`src/rtl/xor_rr_arbiter.sv`:
```
// Round-robin arbiter sharing one XOR correction stage among NREQ requesters.
// Define XOR_ARB_PARITY_EN to add the registered out_parity output.
module xor_rr_arbiter #(
    parameter int WIDTH = 11,
    parameter int NREQ  = 4
) (
    input  logic                    clk,
    input  logic                    reset,
    input  logic [NREQ-1:0]         req,
    input  logic [NREQ*WIDTH-1:0]   a_bus,
    input  logic [NREQ*WIDTH-1:0]   b_bus,
    output logic [NREQ-1:0]         grant,
    output logic                    out_valid,
    output logic [WIDTH-1:0]        out_data,
    output logic [1:0]              out_id,
`ifdef XOR_ARB_PARITY_EN
    output logic                    out_parity,
`endif
    input  logic                    out_ready
);

    typedef enum logic {
        EMPTY = 1'b0,
        FULL  = 1'b1
    } state_t;

    state_t           state;
    logic [1:0]       ptr;
    logic             can_load;
    logic             found;
    logic [1:0]       win;
    logic [1:0]       nxt_ptr;
    logic [2:0]       idx;
    logic [WIDTH-1:0] result;

    assign out_valid = (state == FULL);

    // Search ptr, ptr+1, ... modulo NREQ; first set request wins.
    always_comb begin
        can_load = (state == EMPTY) || out_ready;
        found    = 1'b0;
        win      = '0;
        idx      = '0;
        for (int k = 0; k < NREQ; k++) begin
            idx = 3'(ptr) + 3'(k);
            if (idx >= 3'(NREQ))
                idx = idx - 3'(NREQ);
            if (!found && req[idx[1:0]]) begin
                found = 1'b1;
                win   = idx[1:0];
            end
        end
        nxt_ptr = (win == 2'(NREQ - 1)) ? 2'd0 : win + 2'd1;
        result  = a_bus[win*WIDTH +: WIDTH] ^ b_bus[win*WIDTH +: WIDTH];
        grant   = '0;
        if (!reset && can_load && found)
            grant = NREQ'(1) << win;
    end

    always_ff @(posedge clk) begin
        if (reset) begin
            state    <= EMPTY;
            ptr      <= '0;
            out_data <= '0;
            out_id   <= '0;
`ifdef XOR_ARB_PARITY_EN
            out_parity <= 1'b0;
`endif
        end else if (can_load) begin
            if (found) begin
                state    <= FULL;
                ptr      <= nxt_ptr;
                out_data <= result;
                out_id   <= win;
`ifdef XOR_ARB_PARITY_EN
                out_parity <= ^result;
`endif
            end else begin
                state <= EMPTY;
            end
        end
    end

endmodule

```
`config.mk`:
```
export PLATFORM = asap7
export DESIGN_NAME = xor_rr_arbiter
export DESIGN_NICKNAME = d
export VERILOG_FILES = /design/src/rtl/xor_rr_arbiter.sv
export SDC_FILE = /design/constraint.sdc
export NUM_CORES = 1
export LEC_CHECK = 0
export BUFFER_PORTS_ARGS = -buffer_cell BUFx2_ASAP7_75t_R
export CAP_MARGIN = 25
export CELL_PAD_IN_SITES_DETAIL_PLACEMENT = 1
export CELL_PAD_IN_SITES_GLOBAL_PLACEMENT = 2
export CORE_UTILIZATION = 29
export CORNER = WC
export CTS_CLUSTER_DIAMETER = 15
export CTS_CLUSTER_SIZE = 24
export DETAILED_ROUTE_END_ITERATION = 16
export GPL_TIMING_DRIVEN = 0
export PLACE_DENSITY_LB_ADDON = 0.2
export SLEW_MARGIN = 0
export SYNTH_ARGS = -nofsm -noshare
export SYNTH_HDL_FRONTEND = slang
export SYNTH_SLANG_ARGS = --single-unit
export TNS_END_PERCENT = 10
```
`constraint.sdc`:
```
# times in ps, capacitances in fF
create_clock -name clk -period 750 [get_ports clk]
set_input_delay 112.5 -clock clk [delete_from_list [all_inputs] [get_ports clk]]
set_output_delay 112.5 -clock clk [all_outputs]
set_load 5 [all_outputs]
```
==> impl_results.md, run 1 <==
- CP max FO: 10
- Hold/Removal Path Class: in -> reg
- Worst slew pin tran: 95.1 ps
- Netlist cell types: 29
- Synthesized area: ~28 um^2
- Worst Reg-to-Reg Cells: 8
- Routed wire length: 796 um
- M3 WL: 315 um
- Gr ovfl total: 0
- Reg2reg setup slack: 274 ps
- Post-synthesis cell count: 235
- WL M2: between 300 and 400 um
- WHS: 68.3 ps
- Leakage power total: about 410 nW
- Via count: 2567
- M4 wire length: around 100 um
- Initial Util: between 20% and 30%
- Slew headroom: 70.3%
- Hold depth: 2
- Dpl hpwl: 669 um
- Via density: 6.08
- Fin. max-slew vios: 0
- Setup crit end kind: primary output
- Core box area: 95.0 um^2
- Layout Utilization: roughly two fifths
- Peak VDD IR: 0.575 mV
- Die ar.: about 140 um^2
- CTS max path bufs: 2
- Fin cells: around 420
- Gr usage total: 7.09%
- Pre-CTS setup slack: 156 ps
- Worst R2R End: out_data[8]
- Filler cells: 660
- DRC viols: 0
- Setup crit start: ptr[1]
- Critical path required time: between 600 and 700 ps
- Chip height: roughly 12 um
- Status: complete, no violations
- Placed Area: about 38 um^2
- Pwr Density: 2690 nW/um^2
- Hold Fails Final Rpt: 0
- First DRT Iteration DRCs: 21
- Area Growth Syn to Fin: 37.3%
- Largest net degree at the start of global routing: 11
- Max Cap Viol: 0
- Root Buffer: BUFx2
- TritonCTS clock tree: built
- Worst Hold Path EP: out_id[1]
- Reg power frac: roughly 25%
- Cell area after layout: 38.6 um^2
- Critical path type: reg -> out
- Critical Path Source Type: register
- Placement Rows: 36
- Routed Antenna Nets: 0
- Top Layer Used: M5
- Clock-pin transition on the worst setup and hold timing paths: 43 ps
- IO Pins: 113
- Combinational group share of total power: 65.9%
- Worst-Skew Late Latency: 64 ps
- Mean Syn Cell Area: 0.119 um^2
- CTS hold repair buffers: 0
- Endpoints failing setup: 0
- I/O Buffers: about 110
- Vias in the first global route: 2700
- Placed cells: 419
- Post-synthesis register bit count: 16
- Net Switching: 0.0409 mW
- Share of layout cells above drive strength 1: approximately 64%
- DR pass1 iterations: 3
- Final period utilization: around 83%
- Final setup TNS: 0 ps
- Post-route minimum period: ~630 ps
- Synth warn: 1
- Ant diodes: 0
- First-pass GRT wire length: roughly 1.3 mm
- Worst Clk Skew: 4.29 ps
- WL/cell: around 1.9 um
- Clock share of power: 9.0%
- Critical hold path startpoint: reset
- Post-CTS sizing: 0
- Fmax: 1600 MHz
- Syn_nets: 330
- Worst R2R Start: ptr[1]
- Clock sink total: 16
- Final nets: 447
- RSZ-0062 raised after global routing: false
- Total power: 0.104 mW
- H-tree level count: 1
- Critical path arrival: 513 ps
- Pint: 0.0623 mW
- Num CTS Buffers: 3
- RD Place Congestion: approximately 0.53
- Fraction of power spent switching nets: 39.5%
- Post-CTS Setup Inserts: 0
- Die Wd: approximately 12 um
- Final setup margin: about 120 ps
- Post-synthesis sequential area ratio: 16.6%
## worst max-delay path, stage by stage, from the launching register on
cell,delay [ps]
DFFHQNx1,88
BUFx6f,39
AND3x1,28
AOI221x1,21
AND3x1,75
NAND2x1,38
BUFx2,54
OR3x1,49
INVx1,13
BUFx2,41
## layout by cell type, fill, tap and decap left out
cell / count
OA211x2: 3
AND2x2: 22
DFFHQNx1: 16
AOI211x1: 1
AO221x2: 1
AND2x4: 1
OR4x2: 1
AOI221x1: 1
XNOR2x2: 22
NOR2x1: 2
OAI21x1: 1
NOR2x2: 1
AOI21x1: 1
BUFx12f: 2
OR4x1: 12
NAND2x1: 26
OR3x1: 4
BUFx3: 3
NAND3x1: 11
AND3x1: 5
AO22x1: 7
AO21x1: 14
AO22x2: 15
AND4x2: 11
OA21x2: 15
XNOR2x1: 1
BUFx2: 126
BUFx6f: 2
INVx1: 23
## layout make-up
| type | instances | area, um^2 | share of cell area (%) |
|---|---|---|---|
| sequential | 16 | 4.67 | 12.1 |
| clock buffer | 3 | 0.219 | 0.567 |
| tap | 72 | 2.10 | 5.44 |
| inverter | 23 | 1.01 | 2.61 |
| timing repair buffer | 112 | 8.16 | 21.2 |
| buffer | 18 | 1.88 | 4.88 |
| multi-input combinational | 178 | 20.5 | 53.2 |
## registers in the layout (all words and copies together) (netlist names)
signal,cells
ptr,2
out_data,11
out_id,2
out_valid,1
## worst max path at each step
stage / endpoint / slack, ps / cells past startpoint
global placement: grant[2] / 154 / 9
global route: grant[2] / 95 / 9
CTS: grant[3] / 119 / 9
finish: grant[3] / 124 / 9
floorplan: grant[2] / 230 / 7
detailed placement: grant[2] / 156 / 9
## power groups by stage
stage	Combinational, mW	Sequential (mW)	Clock, mW
3_5_place_dp	0.0688	0.0268	0
4_1_cts	0.0690	0.0260	0.00959
5_1_grt	0.0719	0.0262	0.0101
2_1_floorplan	0.0525	0.0267	0
6_report	0.0683	0.0260	0.00935
3_3_place_gp	0.0686	0.0268	0
## cell usage after synthesis
library cell	count	area share, %
OR4x2	1	0.42
OA211x2	3	1.2
OR4x1	12	4.4
AND3x1	5	1.6
NOR2x1	2	0.62
NOR2x2	1	0.52
AND2x2	22	6.9
OAI21x1	1	0.42
BUFx3	3	0.93
OA21x2	15	5.5
INVx1	23	3.6
BUFx2	11	2.9
BUFx6f	2	1.0
AO22x1	7	3.3
AOI221x1	1	0.73
AO21x1	14	4.4
AO22x2	15	7.8
DFFHQNx1	16	17
AOI211x1	1	0.62
BUFx12f	2	1.9
XNOR2x2	22	13
NAND3x1	11	6.3
AND4x2	11	4.6
OR3x1	4	1.2
NAND2x1	26	8.1
AOI21x1	1	0.42
AND2x4	1	0.52
AO221x2	1	0.57
XNOR2x1	1	0.62
## per-layer routing
| layer | vias to the layer above | track usage [%] |
|---|---|---|
| M3 | 149 | 12.3 |
| M2 | 1317 | 16.7 |
| M6 | 0 | 0 |
| M5 | 0 | 2.80 |
| M1 | 1049 | - |
| M4 | 52 | 3.20 |
| M7 | - | 0 |
## kinds of logic after synthesis
logic type      after synthesis  synth area share (%)
flops                        16                  16.6
buf+inv                      41                  10.3
simple gates                 96                  35.0
xor+xnor                     23                  13.2
compound gates               59                  24.9
No activity file was read; power rests on OpenSTA's default activity.
==> inputs of run 2 (changes only) <==
- CORE_UTILIZATION: 29 -> 27
- clock period: 750 -> 590 ps (I/O delays scaled with it)
==> run 2 against run 1 <==
Against the previous run:
- clock skew is 0.18 ps higher
- core utilization is 2.2 points lower
- wire length is 3.1% higher
- cell count is 0.95% higher
- count of clock-buffer cells in the layout is 1 higher
- sequential share of layout area is 0.11 points lower
==> impl_results.md, run 2 (synthesized netlist as in run 1, its figures left out) <==
- Core box area: 101 um^2 (was 95.0 um^2)
- First-pass GRT wire length: 1.27 mm (was 1.25 mm)
- Hold Fails Final Rpt: 0 (unchanged)
- Setup crit end kind: primary output (unchanged)
- Root Buffer: BUFx2 (unchanged)
- Share of layout cells above drive strength 1: 65.1% (was 64.3%)
- Clock sink total: 16 (unchanged)
- CTS hold repair buffers: 0 (unchanged)
- Critical path required time: 501 ps (was 638 ps)
- Gr usage total: 6.70% (was 7.09%)
- Via count: 2521 (was 2567)
- Filler cells: 698 (was 660)
- Chip height: 12.2 um (was 11.8 um)
- Fin. max-slew vios: 0 (unchanged)
- Die Wd: 12.2 um (was 11.8 um)
- Most common cell after layout, fill and taps aside: BUFx2 (unchanged)
- Routed wire length: 821 um (was 796 um)
- Dpl hpwl: 693 um (was 669 um)
- Family with the most delay on the worst path: buffers and inverters (was simple AND/OR/NAND/NOR gates)
- Leakage power total: 411 nW (was 406 nW)
- Critical path arrival: 480 ps (was 513 ps)
- Initial Util: 27.7% (was 29.6%)
- RSZ-0062 raised after global routing: true (was false)
- CP most frequent cell: BUFx12f
- Ant diodes: 0 (unchanged)
- Cell area after layout: 38.9 um^2 (was 38.6 um^2)
- I/O Buffers: 112 (unchanged)
- Total power: 0.136 mW (was 0.104 mW)
- Die ar.: 149 um^2 (was 140 um^2)
- Largest net degree at the start of global routing: 15 (was 11)
- IO Pins: 113 (unchanged)
- Post-route minimum period: 568 ps
- Largest registers: out_data: 11 flops, out_id: 2 flops, ptr: 2 flops (unchanged)
- Slew headroom: 69.2% (was 70.3%)
- RD Place Congestion: 0.530 (about the same)
- First DRT Iteration DRCs: 11 (was 21)
- Worst Clk Skew: 4.47 ps (was 4.29 ps)
- DRC viols: 0 (unchanged)
- Area Growth Syn to Fin: 38.6% (was 37.3%)
- Via density: 5.92 (was 6.08)
- Worst-Skew Late Latency: 65 ps (was 64 ps)
- Largest Register: out_data (unchanged)
- CP max FO: 10 (unchanged)
- Num CTS Buffers: 3 (unchanged)
- Pwr Density: 3480 nW/um^2 (was 2690 nW/um^2)
- Final nets: 448 (was 447)
- DR pass1 iterations: 3 (unchanged)
- Final period utilization: a little over nine tenths
- CP peak stage delay: 88 ps (about the same)
- Slowest cell on crit path: DFFHQNx1 (unchanged)
- Critical path type: reg -> out (unchanged)
- TritonCTS clock tree: built (unchanged)
- Critical Path Source Type: register (unchanged)
- Status: complete, no violations (unchanged)
- Peak VDD IR: 0.730 mV (was 0.575 mV)
- Routed Antenna Nets: 0 (unchanged)
- Clock-pin transition on the worst setup and hold timing paths: 46 ps (was 43 ps)
- Worst slew pin tran: 98.5 ps (was 95.1 ps)
- Endpoints failing setup: 0 (unchanged)
- Placed Area: 38.4 um^2 (was 38.3 um^2)
- Fmax: 1760 MHz
- Hold/Removal Path Class: in -> reg (unchanged)
- WL/cell: 1.93 um (was 1.89 um)
- Commonest cells after routing, fill and taps aside: BUFx2 (127), NAND2x1 (25), INVx1 (23) (was BUFx2 (126), NAND2x1 (26), INVx1 (23))
- Placement Rows: 37 (was 36)
- Gr ovfl total: 0 (unchanged)
- Max Cap Viol: 0 (unchanged)
- Vias in the first global route: 2694 (was 2700)
- CTS max path bufs: 2 (unchanged)
- Buf+Inv Stages, Crit Path: 5 (was 4)
- Worst-path cell chain: BUFx6f, AND2x4, AO21x1, AO221x2, BUFx12f, BUFx12f, OR3x1, INVx1, BUFx3 (was BUFx6f, AND3x1, AOI221x1, AND3x1, NAND2x1, BUFx2, OR3x1, INVx1, BUFx2)
- Max reg flops: 11 (unchanged)
- H-tree level count: 1 (unchanged)
-- run 2: per-stage QoR --
step,hold WS [ps],worst slack [ps],cells,TNS [ps],utilization (%)
floorplan,81.5,104,235,0,-
global placement,85.9,43.0,421,0,37.9
detailed placement,86.7,40.2,421,0,37.9
CTS,39.1,-1.92,425,-3.21,38.2
global route,38.9,-0.374,426,-0.374,38.4
finish,41.4,21.5,426,0,38.4
-- run 2: final timing paths --
| kind | from | to | slack (ps) | cells past startpoint |
|---|---|---|---|---|
| max | ptr[1] | grant[3] | 22 | 9 |
| min | reset | out_id[1] | 41 | 2 |
| max reg2reg | ptr[1] | out_data[6] | 106 | 9 |
| min reg2reg | out_id[1] | out_id[1] | 86 | 1 |
-- run 2: power breakdown --
group          leakage [nW]  switching (mW)  internal [mW]
combinational           360          0.0432         0.0441
sequential             46.5         0.00153         0.0314
clock                  4.71         0.00842        0.00648
-- run 2: layout make-up --
| type | instances | area [um^2] | share of cell area [%] |
|---|---|---|---|
| clock buffer | 4 | 0.335 | 0.862 |
| buffer | 16 | 1.75 | 4.50 |
| timing repair buffer | 115 | 8.40 | 21.6 |
| multi-input combinational | 178 | 20.6 | 52.9 |
| inverter | 23 | 1.01 | 2.59 |
| sequential | 16 | 4.67 | 12.0 |
| tap | 74 | 2.16 | 5.55 |
-- run 2: repair_timing --
item / 4_1_cts / 5_1_grt
endpoints found under the setup margin: 4 / 4
gates resized for setup: 1 / 3
cloned: 0 / 0
pin swaps: 0 / 1
setup buffers: 1 / 2
-- run 2: per-layer routing --
layer | vias to the layer above | routed length, um | global-route usage, %
M3 | 133 | 341 | 12.4
M5 | 0 | 56 | 3.07
M7 | - | 0 | 0
M1 | 1052 | - | -
M2 | 1278 | 359 | 15.0
M4 | 58 | 64 | 2.35
M6 | 0 | 0 | 0
-- run 2: worst register-to-register path: cells and delay by family, from the launching register on --
family	cells	stage delay (ps)
AOI/OAI and AO/OA	3	141
buffers and inverters	3	124
DFF	1	88
and+or+nand+nor	3	112
==> inputs of run 3 (changes only) <==
- CORE_ASPECT_RATIO: unset -> 0.75
==> run 3 against run 2 <==
Against the previous run:
- sequential share of layout area about the same
- first-iteration DRC count increased to 3.6 times the previous value
- global-route usage grew 0.51 points
- sequential power barely moved
- critical path depth did not move
- hold slack worse by 4.2 ps
- register-to-register slack is essentially flat
- clock skew decreased by 1.1 ps
- die area rose by 0.27%
- critical path type unchanged
- critical endpoint unchanged
- largest cell class unchanged
- largest power group unchanged
- highest routed layer unchanged
==> impl_results.md, run 3 (synthesized netlist as in run 1, its figures left out) <==
- Routed Antenna Nets: 0 (unchanged)
- Num CTS Buffers: 3 (unchanged)
- WL/cell: 2.10 um (was 1.93 um)
- Ant diodes: 0 (unchanged)
- Endpoints failing setup: 0 (unchanged)
- Post-route minimum period: 578 ps (was 568 ps)
- Status: complete, no violations (unchanged)
- H-tree level count: 1 (unchanged)
- Placement Rows: 32 (was 37)
- Worst-path cell chain: BUFx6f, AND2x4, AO21x1, AO221x2, BUFx12f, BUFx12f, OR3x1, INVx1, BUFx3 (unchanged)
- Worst-Skew Late Latency: 74 ps (was 65 ps)
- Worst Clk Skew: 3.36 ps (was 4.47 ps)
- First-pass GRT wire length: 1.36 mm (was 1.27 mm)
- Via density: 6.22 (was 5.92)
- RD Place Congestion: 0.556 (was 0.530)
- Final setup TNS: 0 ps (unchanged)
- CTS max path bufs: 2 (unchanged)
- Clock-pin transition on the worst setup and hold timing paths: 32 ps (was 46 ps)
- Via count: 2601 (was 2521)
- Leakage power total: 416 nW (was 411 nW)
- Largest net degree at the start of global routing: 15 (unchanged)
- DR pass1 iterations: 4 (was 3)
- Slew headroom: 67.3% (was 69.2%)
- I/O Buffers: 112 (unchanged)
- Total power: 0.141 mW (was 0.136 mW)
- CP max FO: 10 (unchanged)
- Vias in the first global route: 2673 (was 2694)
- DRC viols: 0 (unchanged)
- Gr usage total: 7.21% (was 6.70%)
- Largest Register: out_data (unchanged)
- TritonCTS clock tree: built (unchanged)
- Area Growth Syn to Fin: 38.5% (was 38.6%)
- Slowest cell on crit path: DFFHQNx1 (unchanged)
- Clock sink total: 16 (unchanged)
- Setup crit end kind: primary output (unchanged)
- Die ar.: 149 um^2 (about the same)
- WHS: 37.2 ps (was 41.4 ps)
- Root Buffer: BUFx4 (was BUFx2)
- IO Pins: 113 (unchanged)
- Core box area: 101 um^2 (about the same)
- Final nets: 450 (was 448)
- Final period utilization: 98.0% (was 96.4%)
- CP most frequent cell: BUFx12f (unchanged)
- Critical path required time: 501 ps (about the same)
- CP peak stage delay: 83 ps (was 88 ps)
- First DRT Iteration DRCs: 40 (was 11)
- Peak VDD IR: 0.850 mV (was 0.730 mV)
- Routed wire length: 879 um (was 821 um)
- Max reg flops: 11 (unchanged)
- Gr ovfl total: 0 (unchanged)
- Hold/Removal Path Class: in -> reg (unchanged)
- Dpl hpwl: 717 um (was 693 um)
- Family with the most delay on the worst path: buffers and inverters (unchanged)
- Reg2reg setup slack: 105 ps (was 106 ps)
- Fmax: 1730 MHz (was 1760 MHz)
- Layout Utilization: 38.4% (about the same)
- Worst slew pin tran: 105 ps (was 98.5 ps)
- Commonest cells after routing, fill and taps aside: BUFx2 (126), NAND2x1 (25), INVx1 (23) (was BUFx2 (127), NAND2x1 (25), INVx1 (23))
- Critical path type: reg -> out (unchanged)
- Pwr Density: 3620 nW/um^2 (was 3480 nW/um^2)
- Critical path arrival: 490 ps (was 480 ps)
- CTS hold repair buffers: 0 (unchanged)
- Share of layout cells above drive strength 1: 65.3% (was 65.1%)
- Fin. max-slew vios: 0 (unchanged)
- Max Cap Viol: 0 (unchanged)
- Initial Util: 27.7% (about the same)
- Largest registers: out_data: 11 flops, out_id: 2 flops, ptr: 2 flops (unchanged)
- RSZ-0062 raised after global routing: true (unchanged)
- Buf+Inv Stages, Crit Path: 5 (unchanged)
- Hold Fails Final Rpt: 0 (unchanged)
- Die Wd: 13.8 um (was 12.2 um)
- Chip height: 10.8 um (was 12.2 um)
- Critical Path Source Type: register (unchanged)
- Most common cell after layout, fill and taps aside: BUFx2 (unchanged)
==> run 3: cell count changes in the layout (fill, tap and decap cells not counted) <==
cell	change
BUFx2	-1
BUFx3	-1
BUFx4	+3
BUFx4f	+1
==> run 3: worst register-to-register path, stage by stage, from the launching register on <==
cell and delay [ps]:
DFFHQNx1 83, BUFx6f 39, AND2x4 34, AO21x1 32, AO221x2 63, BUFx2 52, BUFx6f 41, AO22x2 46
NAND3x1 24, AND4x2 53
==> run 3: worst paths after layout <==
kind	endpoint	cells past startpoint	from
max	grant[3]	9	ptr[1]
min	out_id[1]	2	reset
max reg2reg	out_data[9]	9	ptr[1]
min reg2reg	out_id[1]	1	out_id[1]
==> run 3: layout make-up <==
type,count,area [um^2]
Fill cell,691,62.4
Multi-Input combinational cell,178,20.6
Timing Repair Buffer,117,8.54
Sequential cell,16,4.67
Tap cell,64,1.87
Buffer,16,1.78
Inverter,23,1.01
Clock buffer,4,0.423
==> run 3: routing by layer <==
metal  wire length, um  vias up  global-route usage, %
M7                   0        -                      0
M2                 391     1345                   16.7
M1                   -     1056                      -
M4                  81       57                   3.62
M3                 353      143                   12.5
M6                   0        0                      0
M5                  53        0                   2.65
==> run 3: power breakdown <==
group          total [mW]  switching, mW  internal, mW
clock network      0.0186        0.00897       0.00958
registers          0.0331        0.00154        0.0315
logic              0.0889         0.0440        0.0446
==> run 3: metrics by stage <==
stage | area, um^2 | instances | setup WS [ps]
2_1_floorplan | 28.1 | 235 | 104
3_3_place_gp | 38.1 | 411 | 26.9
3_5_place_dp | 38.1 | 411 | 32.0
4_1_cts | 38.5 | 414 | -0.141
5_1_grt | 38.9 | 418 | -1.97
6_report | 38.9 | 418 | 12.0
==> run 3: what timing repair did <==
action / in CTS / in global routing
gates resized for setup: 3 / 2
gates cloned: 0 / 0
setup endpoints to repair: 4 / 4
setup buffers: 1 / 4
pin swaps: 0 / 1
